<file path="config.mk">
export PLATFORM = ihp-sg13g2
export DESIGN_NAME = lsu
export DESIGN_NICKNAME = d
export VERILOG_FILES = /design/src/rtl/riscv_pkg.sv /design/src/rtl/lsu_load_extend.sv /design/src/rtl/lsu.sv
export SDC_FILE = /design/constraint.sdc
export NUM_CORES = 1
export LEC_CHECK = 0
export CORE_UTILIZATION = 50
export CTS_CLUSTER_DIAMETER = 50
export DETAILED_ROUTE_END_ITERATION = 10
export DONT_BUFFER_PORTS = 1
export PLACE_DENSITY = 0.76
export SETUP_SLACK_MARGIN = 0.15
export SYNTH_ARGS = -nofsm -noshare
export SYNTH_HDL_FRONTEND = slang
export SYNTH_SLANG_ARGS = --single-unit
</file>
<file path="constraint.sdc">
create_clock -name clk -period 6.1 [get_ports clk]
set_clock_uncertainty 0.2 [all_clocks]
set_input_delay 1.22 -clock clk [delete_from_list [all_inputs] [get_ports clk]]
set_output_delay 1.22 -clock clk [all_outputs]
set_load 0.1 [all_outputs]
</file>
<file path="src/rtl/riscv_pkg.sv">
// ============================================================================
// Module : riscv_pkg
// Brief  : Shared RV32I load/store encodings and LSU state type.
// Rev    : 1.0
// ============================================================================
`default_nettype none

package riscv_pkg;

  localparam logic [2:0] F3_B  = 3'b000;
  localparam logic [2:0] F3_H  = 3'b001;
  localparam logic [2:0] F3_W  = 3'b010;
  localparam logic [2:0] F3_BU = 3'b100;
  localparam logic [2:0] F3_HU = 3'b101;

  typedef enum logic [1:0] {
    IDLE = 2'd0,
    REQ  = 2'd1,
    WAIT = 2'd2,
    DONE = 2'd3
  } lsu_state_t;

endpackage

`default_nettype wire

</file>
<file path="src/rtl/lsu_load_extend.sv">
// ============================================================================
// Module : load_extend
// Brief  : Selects the addressed byte/half lane of a read word and extends it.
// Rev    : 1.0
// ============================================================================
`default_nettype none

module load_extend
  import riscv_pkg::*;
(
  input  logic [31:0] rdata,
  input  logic [1:0]  addr,
  input  logic [2:0]  funct3,
  output logic [31:0] result
);

  logic [7:0]  w_byte;
  logic [15:0] w_half;

  always_comb begin
    w_byte = 8'h00;
    case (addr)
      2'd0: w_byte = rdata[7:0];
      2'd1: w_byte = rdata[15:8];
      2'd2: w_byte = rdata[23:16];
      2'd3: w_byte = rdata[31:24];
      default: w_byte = 8'h00;
    endcase
    w_half = addr[1] ? rdata[31:16] : rdata[15:0];
  end

  // Unknown encodings fall through to a full-word pass-through.
  always_comb begin
    result = rdata;
    case (funct3)
      F3_B:    result = {{24{w_byte[7]}}, w_byte};
      F3_BU:   result = {24'h000000, w_byte};
      F3_H:    result = {{16{w_half[15]}}, w_half};
      F3_HU:   result = {16'h0000, w_half};
      default: result = rdata;
    endcase
  end

endmodule

`default_nettype wire

</file>
<file path="src/rtl/lsu.sv">
// ============================================================================
// Module : lsu
// Brief  : M-stage load/store unit driving a req/gnt/rvalid data bus.
// Rev    : 1.0
// ============================================================================
`default_nettype none

module lsu
  import riscv_pkg::*;
#(
  parameter int TIMEOUT_CYCLES = 64,
  parameter int XLEN           = 32
) (
  input  logic            clk,
  input  logic            reset,
  input  logic            MemReadM,
  input  logic            MemWriteM,
  input  logic [2:0]      Funct3M,
  input  logic [XLEN-1:0] ALUResultM,
  input  logic [XLEN-1:0] WriteDataM,
  output logic [XLEN-1:0] ReadDataM,
  output logic            StallM,
  output logic            MisalignM,
  output logic            BusErrM,
  output logic            bus_req,
  output logic            bus_we,
  output logic [XLEN-1:0] bus_addr,
  output logic [3:0]      bus_be,
  output logic [XLEN-1:0] bus_wdata,
  input  logic            bus_gnt,
  input  logic            bus_rvalid,
  input  logic [XLEN-1:0] bus_rdata
);

  localparam int CNT_W = $clog2(TIMEOUT_CYCLES + 2);
  localparam logic [CNT_W-1:0] c_TIMEOUT = CNT_W'(TIMEOUT_CYCLES);

  lsu_state_t       r_state;
  logic [CNT_W-1:0] r_cnt;

  logic            w_access, w_isByte, w_isHalf, w_isWord;
  logic            w_misalign, w_op, w_isStore, w_timeout;
  logic [CNT_W-1:0] w_cntNext;
  logic [3:0]      w_be;
  logic [XLEN-1:0] w_wdata, w_ext;

  assign w_access   = MemReadM | MemWriteM;
  assign w_isByte   = (Funct3M[1:0] == 2'b00);
  assign w_isHalf   = (Funct3M[1:0] == 2'b01);
  assign w_isWord   = Funct3M[1];
  assign w_misalign = (w_isHalf & ALUResultM[0]) | (w_isWord & (|ALUResultM[1:0]));
  assign w_op       = w_access & ~w_misalign;
  assign w_isStore  = MemWriteM & ~MemReadM;

  assign MisalignM  = w_access & w_misalign;
  // Gated by reset so an abandoned access releases the pipeline at once.
  assign StallM     = w_op & (r_state != DONE) & ~reset;

  assign w_cntNext  = r_cnt + 1'b1;
  assign w_timeout  = (TIMEOUT_CYCLES != 0) && (w_cntNext == c_TIMEOUT);

  always_comb begin
    w_be    = 4'b1111;
    w_wdata = WriteDataM;
    if (w_isStore) begin
      if (w_isByte) begin
        w_be    = 4'b0001 << ALUResultM[1:0];
        w_wdata = {4{WriteDataM[7:0]}};
      end else if (w_isHalf) begin
        w_be    = 4'b0011 << {ALUResultM[1], 1'b0};
        w_wdata = {2{WriteDataM[15:0]}};
      end
    end
  end

  load_extend u_ext (
    .rdata  (bus_rdata),
    .addr   (ALUResultM[1:0]),
    .funct3 (Funct3M),
    .result (w_ext)
  );

  always_ff @(posedge clk or posedge reset) begin
    if (reset) begin
      r_state   <= IDLE;
      r_cnt     <= '0;
      ReadDataM <= '0;
      BusErrM   <= 1'b0;
      bus_req   <= 1'b0;
      bus_we    <= 1'b0;
      bus_addr  <= '0;
      bus_be    <= 4'b0000;
      bus_wdata <= '0;
    end else begin
      BusErrM <= 1'b0;
      case (r_state)
        IDLE: begin
          r_cnt <= '0;
          if (w_op) begin
            bus_req   <= 1'b1;
            bus_we    <= w_isStore;
            bus_addr  <= {ALUResultM[XLEN-1:2], 2'b00};
            bus_be    <= w_be;
            bus_wdata <= w_wdata;
            r_state   <= REQ;
          end else if (MisalignM) begin
            ReadDataM <= '0;
          end
        end
        REQ: begin
          // rvalid is not looked at here; data arrives only after the grant.
          if (bus_gnt) begin
            bus_req <= 1'b0;
            r_cnt   <= '0;
            r_state <= bus_we ? DONE : WAIT;
          end else if (w_timeout) begin
            bus_req   <= 1'b0;
            ReadDataM <= '0;
            BusErrM   <= 1'b1;
            r_cnt     <= '0;
            r_state   <= DONE;
          end else begin
            r_cnt <= w_cntNext;
          end
        end
        WAIT: begin
          if (bus_rvalid) begin
            ReadDataM <= w_ext;
            r_cnt     <= '0;
            r_state   <= DONE;
          end else if (w_timeout) begin
            ReadDataM <= '0;
            BusErrM   <= 1'b1;
            r_cnt     <= '0;
            r_state   <= DONE;
          end else begin
            r_cnt <= w_cntNext;
          end
        end
        DONE: begin
          r_cnt   <= '0;
          r_state <= IDLE;
        end
        default: r_state <= IDLE;
      endcase
    end
  end

endmodule

`default_nettype wire

</file>
<file path="ihp-sg13g2_excerpts/config.mk">
# From ihp-sg13g2/config.mk (excerpt)
# The design's config.mk overrides what is set with ?=.
export DONT_USE_CELLS += \
sg13g2_lgcp_1 \
sg13g2_sighold \
sg13g2_slgcp_1 \
sg13g2_dfrbp_2
export IO_PLACER_V ?= Metal2
export IO_PLACER_H ?= Metal3
export MIN_ROUTING_LAYER    ?= Metal2
export MAX_ROUTING_LAYER    ?= Metal5
</file>
<file path="ihp-sg13g2_excerpts/tech.lef">
# From ihp-sg13g2/lef/sg13g2_tech.lef (excerpt)
LAYER Metal1
  TYPE ROUTING ;
  DIRECTION HORIZONTAL ;
  PITCH 0.42 ;
  WIDTH 0.16 ;
END Metal1
LAYER Metal2
  TYPE ROUTING ;
  DIRECTION VERTICAL ;
  PITCH 0.48 ;
  WIDTH 0.20 ;
END Metal2
LAYER Metal3
  TYPE ROUTING ;
  DIRECTION HORIZONTAL ;
  PITCH 0.42 ;
  WIDTH 0.20 ;
END Metal3
LAYER Metal4
  TYPE ROUTING ;
  DIRECTION VERTICAL ;
  PITCH 0.48 ;
  WIDTH 0.20 ;
END Metal4
LAYER Metal5
  TYPE ROUTING ;
  DIRECTION HORIZONTAL ;
  PITCH 0.42 ;
  WIDTH 0.20 ;
END Metal5
# From ihp-sg13g2/lef/sg13g2_stdcell.lef (excerpt)
SITE CoreSite
  CLASS CORE ;
  SIZE 0.48 BY 3.78 ;
END CoreSite
</file>
<file path="ihp-sg13g2_excerpts/setRC.tcl">
# From ihp-sg13g2/setRC.tcl (excerpt)
# Resistance in kohm and capacitance in pF, per um of wire. Final timing uses extracted values instead.
set_layer_rc -layer Metal2 -resistance 2.53519E-03 -capacitance 1.69121E-04
set_layer_rc -layer Metal3 -resistance 1.54329E-03 -capacitance 1.82832E-04
set_layer_rc -layer Metal4 -resistance 6.31424E-04 -capacitance 1.66454E-04
set_layer_rc -layer Metal5 -resistance 6.84051E-04 -capacitance 8.57431E-05
set_wire_rc -signal -resistance 2.07259E-03 -capacitance 1.73072E-04
set_wire_rc -clock -resistance 2.48603E-03 -capacitance 1.44812E-04
</file>
<file path="ihp-sg13g2_excerpts/cells.lib">
/* Excerpt of the cell library that the flow read, with its values unchanged. It holds, for a
   selection of cell families, the type with the most total area after synthesis of the first run.
   It also covers part of the worst setup path after layout of the first run. Some of that path's
   arcs have their delay table, with only the index points near the path's slews and loads.
   Everything else is left out. */
/* ihp-sg13g2/lib/sg13g2_stdcell_typ_1p20V_25C.lib */
library (sg13g2_stdcell_typ_1p20V_25C) {
  delay_model : table_lookup;
  capacitive_load_unit (1,pf);
  leakage_power_unit : "1pW";
  time_unit : "1ns";
  voltage_unit : "1V";
  input_threshold_pct_fall : 50;
  input_threshold_pct_rise : 50;
  nom_temperature : 25;
  nom_voltage : 1.2;
  output_threshold_pct_fall : 50;
  output_threshold_pct_rise : 50;
  slew_lower_threshold_pct_fall : 20;
  slew_lower_threshold_pct_rise : 20;
  slew_upper_threshold_pct_fall : 80;
  slew_upper_threshold_pct_rise : 80;
  operating_conditions (sg13g2_stdcell_typ_1p20V_25C) {
    process : 1;
    temperature : 25;
    voltage : 1.2;
  }
  lu_table_template (TIMING_DELAY_7x7ds1) {
    variable_1 : input_net_transition;
    variable_2 : total_output_net_capacitance;
  }
  cell (sg13g2_a21oi_1) {
    area : 9.072;
    cell_leakage_power : 114.477;
    pin (Y) {
      direction : "output";
      function : "!((A1*A2)+B1)";
      max_capacitance : 0.3;
      timing () {
        related_pin : "A2";
        timing_sense : negative_unate;
        timing_type : combinational;
        cell_rise (TIMING_DELAY_7x7ds1) {
          index_1 ("0.0186, 0.0966, 0.174");
          index_2 ("0.001, 0.0234");
          values ( \
            "0.0549455, 0.186451", \
            "0.0831245, 0.219637", \
            "0.100136, 0.247476" \
          );
        }
      }
    }
    pin (A1) {
      direction : "input";
      capacitance : 0.00301392;
      rise_capacitance : 0.00298592;
      fall_capacitance : 0.00304192;
    }
    pin (A2) {
      direction : "input";
      capacitance : 0.00304949;
      rise_capacitance : 0.00309582;
      fall_capacitance : 0.00300316;
    }
    pin (B1) {
      direction : "input";
      capacitance : 0.00287829;
      rise_capacitance : 0.0029488;
      fall_capacitance : 0.00280779;
    }
  }
  cell (sg13g2_dfrbpq_1) {
    area : 48.9888;
    cell_leakage_power : 510.516;
    pin (Q) {
      direction : "output";
      function : "IQ";
      max_capacitance : 0.3;
    }
    pin (CLK) {
      direction : "input";
      capacitance : 0.00276968;
      rise_capacitance : 0.00296935;
      fall_capacitance : 0.00253673;
    }
    pin (D) {
      direction : "input";
      capacitance : 0.00141962;
      rise_capacitance : 0.00140953;
      fall_capacitance : 0.00142972;
    }
    pin (RESET_B) {
      direction : "input";
      capacitance : 0.00508666;
      rise_capacitance : 0.00509659;
      fall_capacitance : 0.00507838;
    }
    ff (IQ,IQN) {
      clear : "RESET_B'";
      clocked_on : "CLK";
      next_state : "D";
    }
  }
  cell (sg13g2_mux2_1) {
    area : 18.144;
    cell_leakage_power : 246.339;
    pin (X) {
      direction : "output";
      function : "(!S*A0)+(S*A1)";
      max_capacitance : 0.3;
    }
    pin (A0) {
      direction : "input";
      capacitance : 0.00278055;
      rise_capacitance : 0.00282301;
      fall_capacitance : 0.00273808;
    }
    pin (A1) {
      direction : "input";
      capacitance : 0.00288461;
      rise_capacitance : 0.0029269;
      fall_capacitance : 0.00284232;
    }
    pin (S) {
      direction : "input";
      capacitance : 0.00505031;
      rise_capacitance : 0.00509659;
      fall_capacitance : 0.00500403;
    }
  }
  cell (sg13g2_nand2b_1) {
    area : 9.072;
    cell_leakage_power : 128.618;
    pin (Y) {
      direction : "output";
      function : "!(!A_N*B)";
      max_capacitance : 0.3;
    }
    pin (A_N) {
      direction : "input";
      capacitance : 0.00224218;
      rise_capacitance : 0.0022721;
      fall_capacitance : 0.00221226;
    }
    pin (B) {
      direction : "input";
      capacitance : 0.00302537;
      rise_capacitance : 0.00314371;
      fall_capacitance : 0.00290704;
    }
  }
  cell (sg13g2_nor2b_1) {
    area : 9.072;
    pin (Y) {
      direction : "output";
      function : "!(A+!B_N)";
      max_capacitance : 0.3;
      timing () {
        related_pin : "A";
        timing_sense : negative_unate;
        timing_type : combinational;
        cell_rise (TIMING_DELAY_7x7ds1) {
          index_1 ("0.0186, 0.0966");
          index_2 ("0.0648, 0.108");
          values ( \
            "0.406608, 0.655046", \
            "0.442558, 0.691437" \
          );
        }
      }
    }
    pin (A) {
      direction : "input";
      capacitance : 0.00292348;
      rise_capacitance : 0.00299738;
      fall_capacitance : 0.00284958;
    }
    pin (B_N) {
      direction : "input";
      capacitance : 0.00226593;
      rise_capacitance : 0.00229613;
      fall_capacitance : 0.00223574;
    }
  }
  cell (sg13g2_o21ai_1) {
    area : 9.072;
    pin (Y) {
      direction : "output";
      function : "!((A1+A2)*B1)";
      max_capacitance : 0.3;
      timing () {
        related_pin : "A2";
        timing_sense : negative_unate;
        timing_type : combinational;
        cell_fall (TIMING_DELAY_7x7ds1) {
          index_1 ("0.174, 0.3294");
          index_2 ("0.001, 0.0234");
          values ( \
            "0.0752713, 0.197652", \
            "0.0903018, 0.244209" \
          );
        }
      }
    }
    pin (A1) {
      direction : "input";
      capacitance : 0.00337155;
      rise_capacitance : 0.00346418;
      fall_capacitance : 0.00327892;
    }
    pin (A2) {
      direction : "input";
      capacitance : 0.0033406;
      rise_capacitance : 0.00352754;
      fall_capacitance : 0.00315366;
    }
    pin (B1) {
      direction : "input";
      capacitance : 0.00320963;
      rise_capacitance : 0.00329962;
      fall_capacitance : 0.00311964;
    }
  }
}
</file>
# After elaboration in Yosys (flattened, before gate mapping)
# Cells that the tools add are included.
dict set report totals {
  register_bits 110
  inputBits 105
  output_inout_bits 105
}
dict set report op_classes {
  n_addsub 1
  eq_ne 17
  n_shift 2
  mux 33
  bitwise_logic 12
  n_reduce_logical 11
}
# cell count
set ops {}
lappend ops {{32-bit 2-to-1 mux} 8}
lappend ops {{32-bit one-hot mux with 4 select lines} 1}
lappend ops {{32-bit one-hot mux with 3 select lines} 1}
lappend ops {{8-bit one-hot mux with 4 select lines} 1}
lappend ops {{7-bit 2-to-1 mux} 3}
lappend ops {{7-bit one-hot mux with 3 select lines} 1}
lappend ops {{16-bit 2-to-1 mux} 1}
lappend ops {{4-bit 2-to-1 mux} 3}
lappend ops {{2-bit != test, second input constant} 5}
lappend ops {{2-bit == test, second input constant} 4}
lappend ops {{2-bit 2-to-1 mux} 4}
lappend ops {{2-bit one-hot mux with 4 select lines} 1}
lappend ops {{7-bit by 1-bit adder with 7-bit output, second input constant} 1}
lappend ops {{1-bit bitwise AND} 7}
lappend ops {{7-bit == test, second input constant} 1}
lappend ops {{1-bit 2-to-1 mux} 7}
lappend ops {{2-bit by 1-bit == test with 1-bit output, second input constant} 3}
lappend ops {{3-bit == test, second input constant} 2}
lappend ops {{2-bit logical NOT} 3}
lappend ops {{1-bit one-hot mux with 2 select lines} 2}
lappend ops {{4-bit AND reduction} 1}
lappend ops {{2-bit OR reduction} 2}
lappend ops {{1-bit by 2-bit << shifter with 4-bit output, first input constant} 1}
lappend ops {{2-bit by 2-bit << shifter with 4-bit output, first input constant} 1}
lappend ops {{9 further kinds} 12}

# Depth between registers and ports, before layout
# Gate-level depths: netlist of the first run.
dict set report depth {
  depth_word 7
  mapped_depth 8
  mapped_depth_nobuf 5
}

# Cells and area by module
# A second synthesis of the first run with hierarchy kept.
dict set report unflattened {
  cells_unflattened 498
  area_unflattened_um2 9924.0
}
# module instances cells_each area_per_inst_um2 seq_area_each_um2
set by_module_without_submodules {}
lappend by_module_without_submodules {lsu 1 394 8705.5 5388.8}
lappend by_module_without_submodules {load_extend 1 104 1218.5 0.0}

# Least setup slack after synthesis of the first run
# Ideal clock, no wire load.
dict set report synth_timing {
  kind {input-to-output}
  from {in ALUResultM[0]}
  to {out MisalignM}
  t_arrival_ns 2.324
  required_time_ns 4.680
  setup_slack_ns 2.356
  path_stages 3
  path_buffers 1
  path_cell_list {buf_4 -> a21oi_1 -> nor3_1}
}
dict set report synth_between {
  elab_chain_len 4
  elab_cells_between_ends 5
  classes_between {bitwise (4); reduce/logical (1)}
}
# item line
set synth_lines {}
lappend synth_lines {{start, declared} lsu.sv:19} ;# input logic [XLEN-1:0] ALUResultM,
lappend synth_lines {{2-bit OR reduction} lsu.sv:51} ;# assign w_misalign = (w_isHalf & ALUResultM[0]) | (w_isWord & (|ALUResultM[1:0]));
lappend synth_lines {{1-bit bitwise AND} lsu.sv:51}
lappend synth_lines {{1-bit OR (*)} lsu.sv:51}
lappend synth_lines {{1-bit bitwise AND (*)} lsu.sv:55} ;# assign MisalignM = w_access & w_misalign;
lappend synth_lines {{end, declared} lsu.sv:23} ;# output logic MisalignM,
# Every way passes the cells marked *; elsewhere a longest branch is shown, timed or not.

# Worst setup path after layout of the first run
dict set report layout_timing {
  from {in ALUResultM[0]}
  to {out StallM}
}
dict set report layout_between {
  elab_chain_len 7
  elab_cells_between_ends 8
  classes_between {bitwise (7); reduce/logical (1)}
}
# item line
set layout_lines {}
lappend layout_lines {{2-bit OR reduction} lsu.sv:51}
lappend layout_lines {{1-bit bitwise AND} lsu.sv:51}
lappend layout_lines {{1-bit OR (*)} lsu.sv:51}
lappend layout_lines {{1-bit NOT (*)} lsu.sv:52} ;# assign w_op = w_access & ~w_misalign;
lappend layout_lines {{1-bit bitwise AND (*)} lsu.sv:52}
lappend layout_lines {{1-bit bitwise AND (*) (2 in a row)} lsu.sv:57} ;# assign StallM = w_op & (r_state != DONE) & ~reset;
lappend layout_lines {{end, declared} lsu.sv:22} ;# output logic StallM,
# Marked as above.

# Use of the excerpt's cells after synthesis of the first run
# lib_cell count total_area_um2
set synth_cells_by_type {}
lappend synth_cells_by_type {dfrbpq_1 110 5388.8}
lappend synth_cells_by_type {mux2_1 61 1106.8}
lappend synth_cells_by_type {nand2b_1 55 499.0}
lappend synth_cells_by_type {a21oi_1 47 426.4}
lappend synth_cells_by_type {o21ai_1 40 362.9}
lappend synth_cells_by_type {nor2b_1 20 181.4}
lappend synth_cells_by_type {{types not in the excerpt (27)} 193 2096.6}
lappend synth_cells_by_type {{all cells} 526 10061.8}

# Worst setup path after layout of the first run, arc by arc
# Loads are pin plus wire capacitance. Wire resistance can move a delay away from a plain table lookup.
dict set report layout_path_start {
  kind {input-to-output}
  input_arrival_ns 1.2200
}
# lib_cell arc edge_in_out input_wire_delay_ns input_slew_ns fanout load_pF arc_delay_ns
set layout_path_arcs {}
lappend layout_path_arcs {a21oi_1 {A2 -> Y} {fall -> rise} 0.0009 0.0019 3 0.0188 0.1520}
lappend layout_path_arcs {o21ai_1 {A2 -> Y} {rise -> fall} 0.0004 0.1753 3 0.0113 0.1319}
lappend layout_path_arcs {nor2b_1 {A -> Y} {fall -> rise} 0.0000 0.0934 1 0.1029 0.6594}
dict set report layout_path_end {
  t_arrival_ns 2.1661
  required_time_ns 4.6800
  setup_slack_ns 2.5139
}

==> results of run 1 <==
==> stage by stage <==
| stage | instances | power [mW] | hold WS (ns) |
|---|---|---|---|
| 2_1_floorplan | 527 | 2.97 | 0.0833 |
| 3_3_place_gp | 535 | 3.02 | 0.0995 |
| 3_5_place_dp | 535 | 3.04 | 0.104 |
| 4_1_cts | 554 | 3.64 | 0.112 |
| 5_1_grt | 554 | 3.73 | 0.133 |
| 6_report | 554 | 3.62 | 0.112 |
==> critical path, cell delays in order <==
cell     delay (ns)
a21oi_1        0.15
o21ai_1        0.13
nor2b_1        0.66
==> Yosys cell counts, types with 3 or more instances <==
| cell type | number | area share |
|---|---|---|
| buf_4 | 7 | 0.010 |
| nand2b_1 | 55 | 0.050 |
| and2_1 | 11 | 0.0099 |
| or4_1 | 7 | 0.010 |
| nand2_1 | 27 | 0.019 |
| buf_2 | 14 | 0.013 |
| a21o_1 | 17 | 0.021 |
| nor2b_1 | 20 | 0.018 |
| nand3_1 | 17 | 0.015 |
| xor2_1 | 3 | 0.0043 |
| mux2_1 | 61 | 0.11 |
| a22oi_1 | 23 | 0.025 |
| nand3b_1 | 4 | 0.0050 |
| o21ai_1 | 40 | 0.036 |
| a21oi_1 | 47 | 0.042 |
| nor2_1 | 15 | 0.011 |
| nor3_1 | 3 | 0.0027 |
| buf_8 | 11 | 0.026 |
| or2_1 | 4 | 0.0036 |
| buf_1 | 11 | 0.0079 |
| dfrbpq_1 | 110 | 0.54 |
| inv_1 | 5 | 0.0027 |
==> worst min-delay path by stage <==
stage	to	start	slack (ns)
after detailed placement	r_cnt[0]	r_cnt[0]	0.10
after floorplan	r_cnt[0]	r_cnt[0]	0.08
after global routing	r_cnt[0]	r_cnt[0]	0.13
final	r_cnt[0]	r_cnt[0]	0.11
after CTS	r_cnt[0]	r_cnt[0]	0.11
after global placement	r_cnt[0]	r_cnt[0]	0.1
==> logic make-up (layout without fill, tap and decap cells) <==
logic type / Yosys count / count (layout) / share of synthesized area
flip-flops: 110 / 110 / 0.536
other: 1 / 2 / 0.000721
XOR/XNOR: 5 / 5 / 0.00721
AND/OR/NAND/NOR: 170 / 170 / 0.154
multiplexers: 61 / 61 / 0.110
buffers and inverters: 49 / 76 / 0.0637
AO/OA/AOI/OAI: 130 / 130 / 0.129
==> cell type report <==
| class | count | area, sq um | share of cell area |
|---|---|---|---|
| Sequential cell | 110 | 5390 | 0.509 |
| Timing Repair Buffer | 52 | 377 | 0.0356 |
| Inverter | 5 | 27.2 | 0.00257 |
| Clock buffer | 17 | 749 | 0.0707 |
| Tie cell | 2 | 14.5 | 0.00137 |
| Multi-Input combinational cell | 366 | 4030 | 0.380 |
| Clock inverter | 2 | 10.9 | 0.00103 |
==> power by group through the flow <==
stage,registers [mW],logic [mW],clock network [mW]
after floorplan,2.53,0.435,0
after global placement,2.61,0.409,0
after detailed placement,2.62,0.428,0
after CTS,2.61,0.426,0.601
after global routing,2.63,0.469,0.624
final,2.60,0.426,0.591
==> registers in the layout (all words and copies together) (netlist names) <==
signal	count
bus_req	1
bus_wdata	32
bus_addr	30
bus_be	4
ReadDataM	32
r_cnt	7
BusErrM	1
bus_we	1
r_state	2
==> per-layer routing <==
metal	share of wire	global-route usage
Metal4	0.017	0
Metal3	0.48	0.152
Metal5	0	0
Metal2	0.51	0.215
==> flow_summary_export.csv, run 1 <==
group,metric,value,unit
placement,placed_area,9830,sq um
finish,num-fill-cells,1048,
sta,grt_setup_unrepaired,"no",
global_routing,grt_pass1_wl,31.0,mm
worst_setup_path,ff2ff_path_depth,9,
global_routing,grt_pass1_vias,4012,
worst_hold_path,whs_path_depth,1,
placement,port_buffers,0,
finish,final_common_cell,"dfrbpq_1",
detailed_routing,wl_per_cell,38.2,um
sta,worst_pin_slew,0.844,ns
power,ir_worst_vdd,0.00376,V
sta,hold_violations,0,
outcome,status,"complete, but fails checks",
power,p_sw,1.57,mW
die,well_tap_count,0,
worst_hold_path,hp-class,"reg2reg",
detailed_routing,drt-metal2-wl,10.7,mm
global_routing,grt_max_degree,44,
finish,area_delta_synth_final,5.28,%
sta,drv_fanout,1,
clock_network,cts_buffer_depth,2,
detailed_routing,routed_wirelength,21.1,mm
worst_setup_path,endpoint,"StallM",
detailed_routing,ant_nets,0,
sta,max_clock_freq,279,MHz
placement,dp_slack,2.46,ns
synth,ys_seq_area_frac,0.536,
power,leakagePower,647,nW
worst_setup_path,worst_ep_required_time,4.68,ns
detailed_routing,vias_per_cell,7.03,
flow_run,cap_violations,0,
sta,layout_setup_ws,2.51,ns
clock_network,clock-sinks,110,
clock_network,clk_latency,0.29,ns
die,fp.dieArea,31300,sq um
sta,finalCritPeriodShare,0.588,
synth,netlist_instances,526,
finish,drive_above_1_share,0.0379,
detailed_routing,vias,3896,
global_routing,grt_usage,0.0901,
power,p_int,2.05,mW
global_routing,overflow,0,
synth,syn-cell-area,10100,sq um
detailed_routing,detail_route.first_pass.iterations,4,
worst_setup_path,start_kind,"input pin",
placement,hpwl,17.4,mm
clock_network,htree_num_levels,4,
outcome,violations,"max-fanout violations",
detailed_routing,drt_iter0_drc,167,
die,core_area,19800,sq um
finish,finalInstanceArea,10600,sq um
detailed_routing,wl_metal4,355,um
worst_setup_path,worstPathArrival,2.17,ns
clock_network,cts_root_buf,"buf_8",
worst_setup_path,crit_type,"in2out",
finish,mostFrequentLayoutCells,"110 x dfrbpq_1, 61 x mux2_1, 55 x nand2b_1, 52 x buf_1, 47 x a21oi_1",
die,fp.dieW,177,um
worst_setup_path,worstSetupEndpointType,"primary output",
clock_network,cts_resized,0,
synth,yosysWarnings,1,
die,initial_utilization,0.508,
detailed_routing,drc,0,
synth,syn-mean-instance-area,19.1,sq um
finish,antennaDiodeCount,0,
synth,synth_seq_cells,110,
die,dieHeight,177,um
global_routing,antenna_found_initial,0,
clock_network,post-cts-setup-buffers,0,
clock_network,cts.clk_slew.worst_paths,0.03,ns
power,combPwrFrac,0.118,
worst_setup_path,reg2reg_setup_slack,4.23,ns
power,p_per_area,341,nW/um^2
sta,period_needed,3.59,ns
detailed_routing,wl_metal3,10.1,mm
worst_setup_path,cp-startpoint,"ALUResultM[0]",
synth,yosysUniqueCellTypes,33,
finish,final_nets,659,
power,p_clk_frac,0.163,
worst_setup_path,r2r_start,"r_state[0]",
sta,slew_headroom,0.663,
die,ios,210,
worst_setup_path,crit_fanout,7,
clock_network,cts_buffers,17,
die,num_rows,37,
sta,finalSetupTns,0,ns
power,p_seq_frac,0.719,
sta,finalMaxSlewViolations,0,
sta,setup_viol,0,
placement,gp_congestion,0.646,
finish,finish.utilization,0.535,
power,swShare,0.433,
clock_network,postCtsHoldBufs,0,
clock_network,cts_tree,"done",
worst_setup_path,reg2reg_to,"ReadDataM[29]",
synth,ys.flop_type,"dfrbpq_1",
Note: power is estimated with default switching activity, not from simulation.
==> inputs of run 2 (changes only) <==
- PLACE_DENSITY: 0.76 -> 0.78
- clock period: 6.1 -> 3.2 ns (I/O delays scaled with it)
==> run 2 against run 1 <==
The run still ends with max-fanout violations unresolved; register-to-register slack worse by 2.8 ns; highest routed layer unchanged; non-clock buffer count down 1; total power up 91%; die area unchanged; critical path type unchanged; critical path depth up 1; design area about the same.
==> flow_summary_export.csv, run 2 (synthesis gave the netlist of run 1 again) <==
group,metric,value,unit
placement,placed_area,9830,sq um
worst_setup_path,crit_type,"in2out",
detailed_routing,wl_metal3,9.28,mm
detailed_routing,ant_nets,0,
sta,setup_viol,0,
sta,finalCritPeriodShare,0.677,
detailed_routing,wl_metal4,594,um
detailed_routing,top_layer,"Metal4",
worst_setup_path,worst_ep_required_time,2.36,ns
global_routing,grt_usage,0.0907,
worst_setup_path,cp_cell_sequence,"nor2_1, o21ai_1, nor2b_1, buf_1",
power,leakagePower,646,nW
sta,period_needed,2.16,ns
detailed_routing,drt_iter0_drc,303,
finish,area_delta_synth_final,5.21,%
clock_network,clk_latency,0.30,ns
power,combPwrFrac,0.118,
flow_run,cap_violations,0,
placement,hpwl,17.4,mm
sta,max_clock_freq,462,MHz
outcome,violations,"max-fanout violations",
sta,layout_setup_ws,1.04,ns
finish,num-fill-cells,1044,
sta,holdWs,0.116,ns
placement,port_buffers,0,
die,dieHeight,177,um
finish,final_nets,658,
global_routing,antenna_found_initial,0,
worst_setup_path,reg2reg_setup_slack,1.41,ns
global_routing,grt_pass1_vias,4034,
worst_setup_path,slowest_stage,"buf_1",
worst_setup_path,worstPathArrival,1.32,ns
detailed_routing,detail_route.first_pass.iterations,4,
sta,finalSetupTns,0,ns
worst_setup_path,crit_buf_inv,1,
finish,final_common_cell,"dfrbpq_1",
detailed_routing,vias,4012,
detailed_routing,drt-metal2-wl,11.6,mm
worst_hold_path,hp-class,"reg2reg",
die,ios,210,
power,total_power,6.92,mW
die,initial_utilization,0.508,
finish,multiInputGateArea,4030,sq um
sta,finalMaxSlewViolations,0,
power,ir_worst_vdd,0.00283,V
die,well_tap_count,0,
sta,hold_violations,0,
clock_network,cts_resized,0,
worst_setup_path,worstSetupEndpointType,"primary output",
worst_setup_path,crit_fanout,7,
clock_network,postCtsHoldBufs,0,
placement,dp_slack,1.01,ns
die,num_rows,37,
sta,drv_fanout,1,
worst_setup_path,critical-path-top-delay-family,"buffers and inverters",
sta,grt_setup_unrepaired,"no",
finish,drive_above_1_share,0.0380,
sta,worst_pin_slew,0.489,ns
power,p_sw,3.01,mW
placement,gp_congestion,0.582,
detailed_routing,wl_per_cell,38.8,um
finish,mostFrequentLayoutCells,"110 x dfrbpq_1, 61 x mux2_1, 55 x nand2b_1, 51 x buf_1, 47 x a21oi_1",
clock_network,cts.clk_slew.worst_paths,0.03,ns
clock_network,cts_tree,"done",
clock_network,htree_num_levels,4,
finish,finish.utilization,0.535,
global_routing,overflow,0,
power,p_seq_frac,0.718,
power,p_clk_frac,0.164,
power,swShare,0.435,
clock_network,clock-sinks,110,
detailed_routing,routed_wirelength,21.5,mm
clock_network,cts_buffer_depth,2,
finish,antennaDiodeCount,0,
clock_network,cts_buffers,17,
outcome,status,"complete, but fails checks",
placement,dp.cells,534,
die,fp.dieW,177,um
detailed_routing,vias_per_cell,7.25,
finish,finalInstanceArea,10600,sq um
worst_setup_path,crit_path_max_incr_delay,0.36,ns
finish,biggestRegsByFlops,"ReadDataM (32), bus_wdata (32), bus_addr (30)",
die,fp.dieArea,31300,sq um
global_routing,grt_pass1_wl,30.9,mm
power,p_per_area,653,nW/um^2
clock_network,cts_root_buf,"buf_8",
global_routing,grt_max_degree,44,
sta,slew_headroom,0.805,
finish,instances_no_fill,553,
power,p_int,3.90,mW
clock_network,post-cts-setup-buffers,0,
worst_setup_path,start_kind,"input pin",
finish,seq_area,5390,sq um
detailed_routing,drc,0,
die,core_area,19800,sq um
run 2: changes by cell type in the layout (fill, tap and decap cells not counted):
cell	delta
buf_1	-1
run 2: layout make-up:
| class | count | share of cell area |
|---|---|---|
| clock inverters | 2 | 0.00103 |
| tie cells | 2 | 0.00137 |
| clock buffers | 17 | 0.0708 |
| multi-input cells | 366 | 0.380 |
| repair buffers | 51 | 0.0350 |
| flip-flops and latches | 110 | 0.509 |
| inverters | 5 | 0.00257 |
run 2: worst paths after layout:
path,startpoint,to,cells after the start
worst max-delay path,ALUResultM[0],StallM,4
worst min-delay path,r_cnt[0],r_cnt[0],1
worst max register to register,r_state[0],ReadDataM[16],8
worst min register to register,r_cnt[0],r_cnt[0],1
max in group asynchronous,reset,ReadDataM[15],4
min in group asynchronous,reset,bus_addr[19],2
run 2: power groups by stage:
stage	sequential [mW]	combinational [mW]	clock, mW
floorplan	4.83	0.830	0
global placement	4.99	0.774	0
detailed placement	5.00	0.805	0
CTS	4.98	0.814	1.16
global route	5.02	0.897	1.20
finish	4.96	0.816	1.14
run 2: metal layers:
metal	track usage	vias to the layer above
Metal1	-	1969
Metal4	0.00116	0
Metal5	0	-
Metal3	0.136	108
Metal2	0.237	1935
==> inputs of run 3 (changes only) <==
- PLACE_DENSITY: 0.78 -> 0.76
- clock period: 3.2 -> 2.1 ns (I/O delays scaled with it)
==> run 3 against run 2 <==
The flow still finishes with violations (max-fanout violations); routed wire length grew 0.17%; clock power grew 51%; non-clock buffer count grew 10; sequential share of layout area shrank 0.55 points; sequential cell count is the same; largest cell class unchanged.
==> flow_summary_export.csv, run 3 (synthesis gave the netlist of run 1 again) <==
group,metric,value,unit
outcome,status,"complete, but fails checks",
outcome,violations,"max-fanout violations",
finish,antennaDiodeCount,0,
worst_setup_path,worstPathArrival,1.73,ns
finish,mostFrequentLayoutCells,"110 x dfrbpq_1, 61 x mux2_1, 55 x nand2b_1, 50 x buf_1, 47 x a21oi_1",
global_routing,overflow,0,
sta,hold_violations,0,
power,p_per_area,985,nW/um^2
clock_network,cts_resized,0,
clock_network,post-cts-setup-buffers,0,
global_routing,grt_pass1_vias,4048,
sta,period_needed,1.77,ns
die,fp.dieW,177,um
finish,final_nets,668,
worst_hold_path,hold_start,"ALUResultM[7]",
sta,finalSetupTns,0,ns
flow_run,cap_violations,0,
power,p_clk_frac,0.164,
detailed_routing,wl_per_cell,38.2,um
sta,drv_fanout,1,
finish,final_common_cell,"dfrbpq_1",
worst_hold_path,hp-class,"in2reg",
finish,biggestRegsByFlops,"ReadDataM (32), bus_wdata (32), bus_addr (30)",
power,ir_worst_vdd,0.0107,V
die,num_rows,37,
clock_network,cts_tree,"done",
worst_setup_path,crit_fanout,8,
clock_network,cts_buffers,17,
clock_network,clk_latency,0.29,ns
global_routing,grt_usage,0.0908,
die,fp.dieArea,31300,sq um
sta,setup_viol,0,
die,ios,210,
detailed_routing,ant_nets,0,
clock_network,cts_root_buf,"buf_8",
sta,max_clock_freq,564,MHz
power,p_seq_frac,0.717,
detailed_routing,detail_route.first_pass.iterations,4,
detailed_routing,vias_per_cell,7.08,
detailed_routing,vias,3988,
placement,hpwl,17.4,mm
sta,layout_setup_ws,0.327,ns
detailed_routing,routed_wirelength,21.5,mm
sta,finalCritPeriodShare,0.844,
clock_network,cts.clk_slew.worst_paths,0.03,ns
worst_setup_path,crit_type,"reg2reg",
sta,finalMaxSlewViolations,0,
die,dieHeight,177,um
sta,worst_pin_slew,0.479,ns
sta,grt_setup_unrepaired,"no",
power,p_int,5.97,mW
die,well_tap_count,0,
finish,drive_above_1_share,0.0604,
clock_network,cts_buffer_depth,2,
placement,dp_slack,0.256,ns
die,core_area,19800,sq um
global_routing,antenna_found_initial,0,
global_routing,grt_pass1_wl,31.2,mm
worst_setup_path,start_kind,"register",
power,leakagePower,638,nW
placement,gp_congestion,0.563,
power,p_sw,4.57,mW
worst_setup_path,worstSetupEndpointType,"register",
power,swShare,0.433,
die,initial_utilization,0.508,
detailed_routing,drt_iter0_drc,237,
finish,area_delta_synth_final,6.36,%
finish,num-fill-cells,1061,
sta,slew_headroom,0.809,
clock_network,htree_num_levels,4,
detailed_routing,drc,0,
placement,port_buffers,0,
power,combPwrFrac,0.119,
clock_network,clock-sinks,110,
clock_network,postCtsHoldBufs,0,
worst_setup_path,worst_ep_required_time,2.06,ns
worst_setup_path,cp-startpoint,"r_state[0]",
global_routing,grt_max_degree,44,
worst_setup_path,r2r_start,"r_state[0]",
run 3: path summary, 6_finish.rpt:
kind	end	slack (ns)	cells past startpoint
worst max register to register	ReadDataM[10]	0.33	7
worst max-delay path	ReadDataM[10]	0.33	7
worst min register to register	r_cnt[0]	0.13	1
max in group asynchronous	ReadDataM[27]	1.06	3
worst min-delay path	bus_addr[7]	0.05	1
min in group asynchronous	bus_be[3]	0.08	1
run 3: area by class of cell:
type | instances | area [sq um] | share of cell area
inverter | 5 | 29.0 | 0.00271
timing repair buffer | 61 | 477 | 0.0446
clock buffer | 17 | 749 | 0.0700
multi-input combinational | 366 | 4030 | 0.377
tie | 2 | 14.5 | 0.00136
clock inverter | 2 | 10.9 | 0.00102
sequential | 110 | 5390 | 0.503
run 3: stage by stage:
stage	area, sq um	hold WS [ns]	std cells	util	power, mW
final	10700	0.0519	563	0.540	10.5
after global routing	10700	0.0214	563	0.540	10.9
after CTS	10700	0.0241	563	0.540	10.6
after detailed placement	9940	0.113	544	0.502	8.87
after global placement	9940	0.0960	544	0.502	8.81
after floorplan	10100	0.0833	527	-	8.62
run 3: worst max-delay path, cell delays in order (launching register included):
cell and delay [ns]:
dfrbpq_1 0.22, buf_1 0.14, nor2b_1 0.19, a21oi_1 0.10, a22oi_1 0.33, buf_1 0.23, nand2b_1 0.11, nand3_1 0.11
run 3: layer usage:
layer / GRT usage / vias up / routed length, um
Metal1: - / 1989 / -
Metal2: 0.219 / 1906 / 11100
Metal3: 0.148 / 93 / 9860
Metal4: 0.00361 / 0 / 569
Metal5: 0 / - / 0
run 3: power groups by stage:
stage / registers (mW) / clock network, mW / logic [mW]
after floorplan: 7.35 / 0 / 1.27
after global routing: 7.66 / 1.82 / 1.38
after global placement: 7.60 / 0 / 1.21
final: 7.56 / 1.72 / 1.26
after detailed placement: 7.61 / 0 / 1.25
after CTS: 7.59 / 1.75 / 1.26
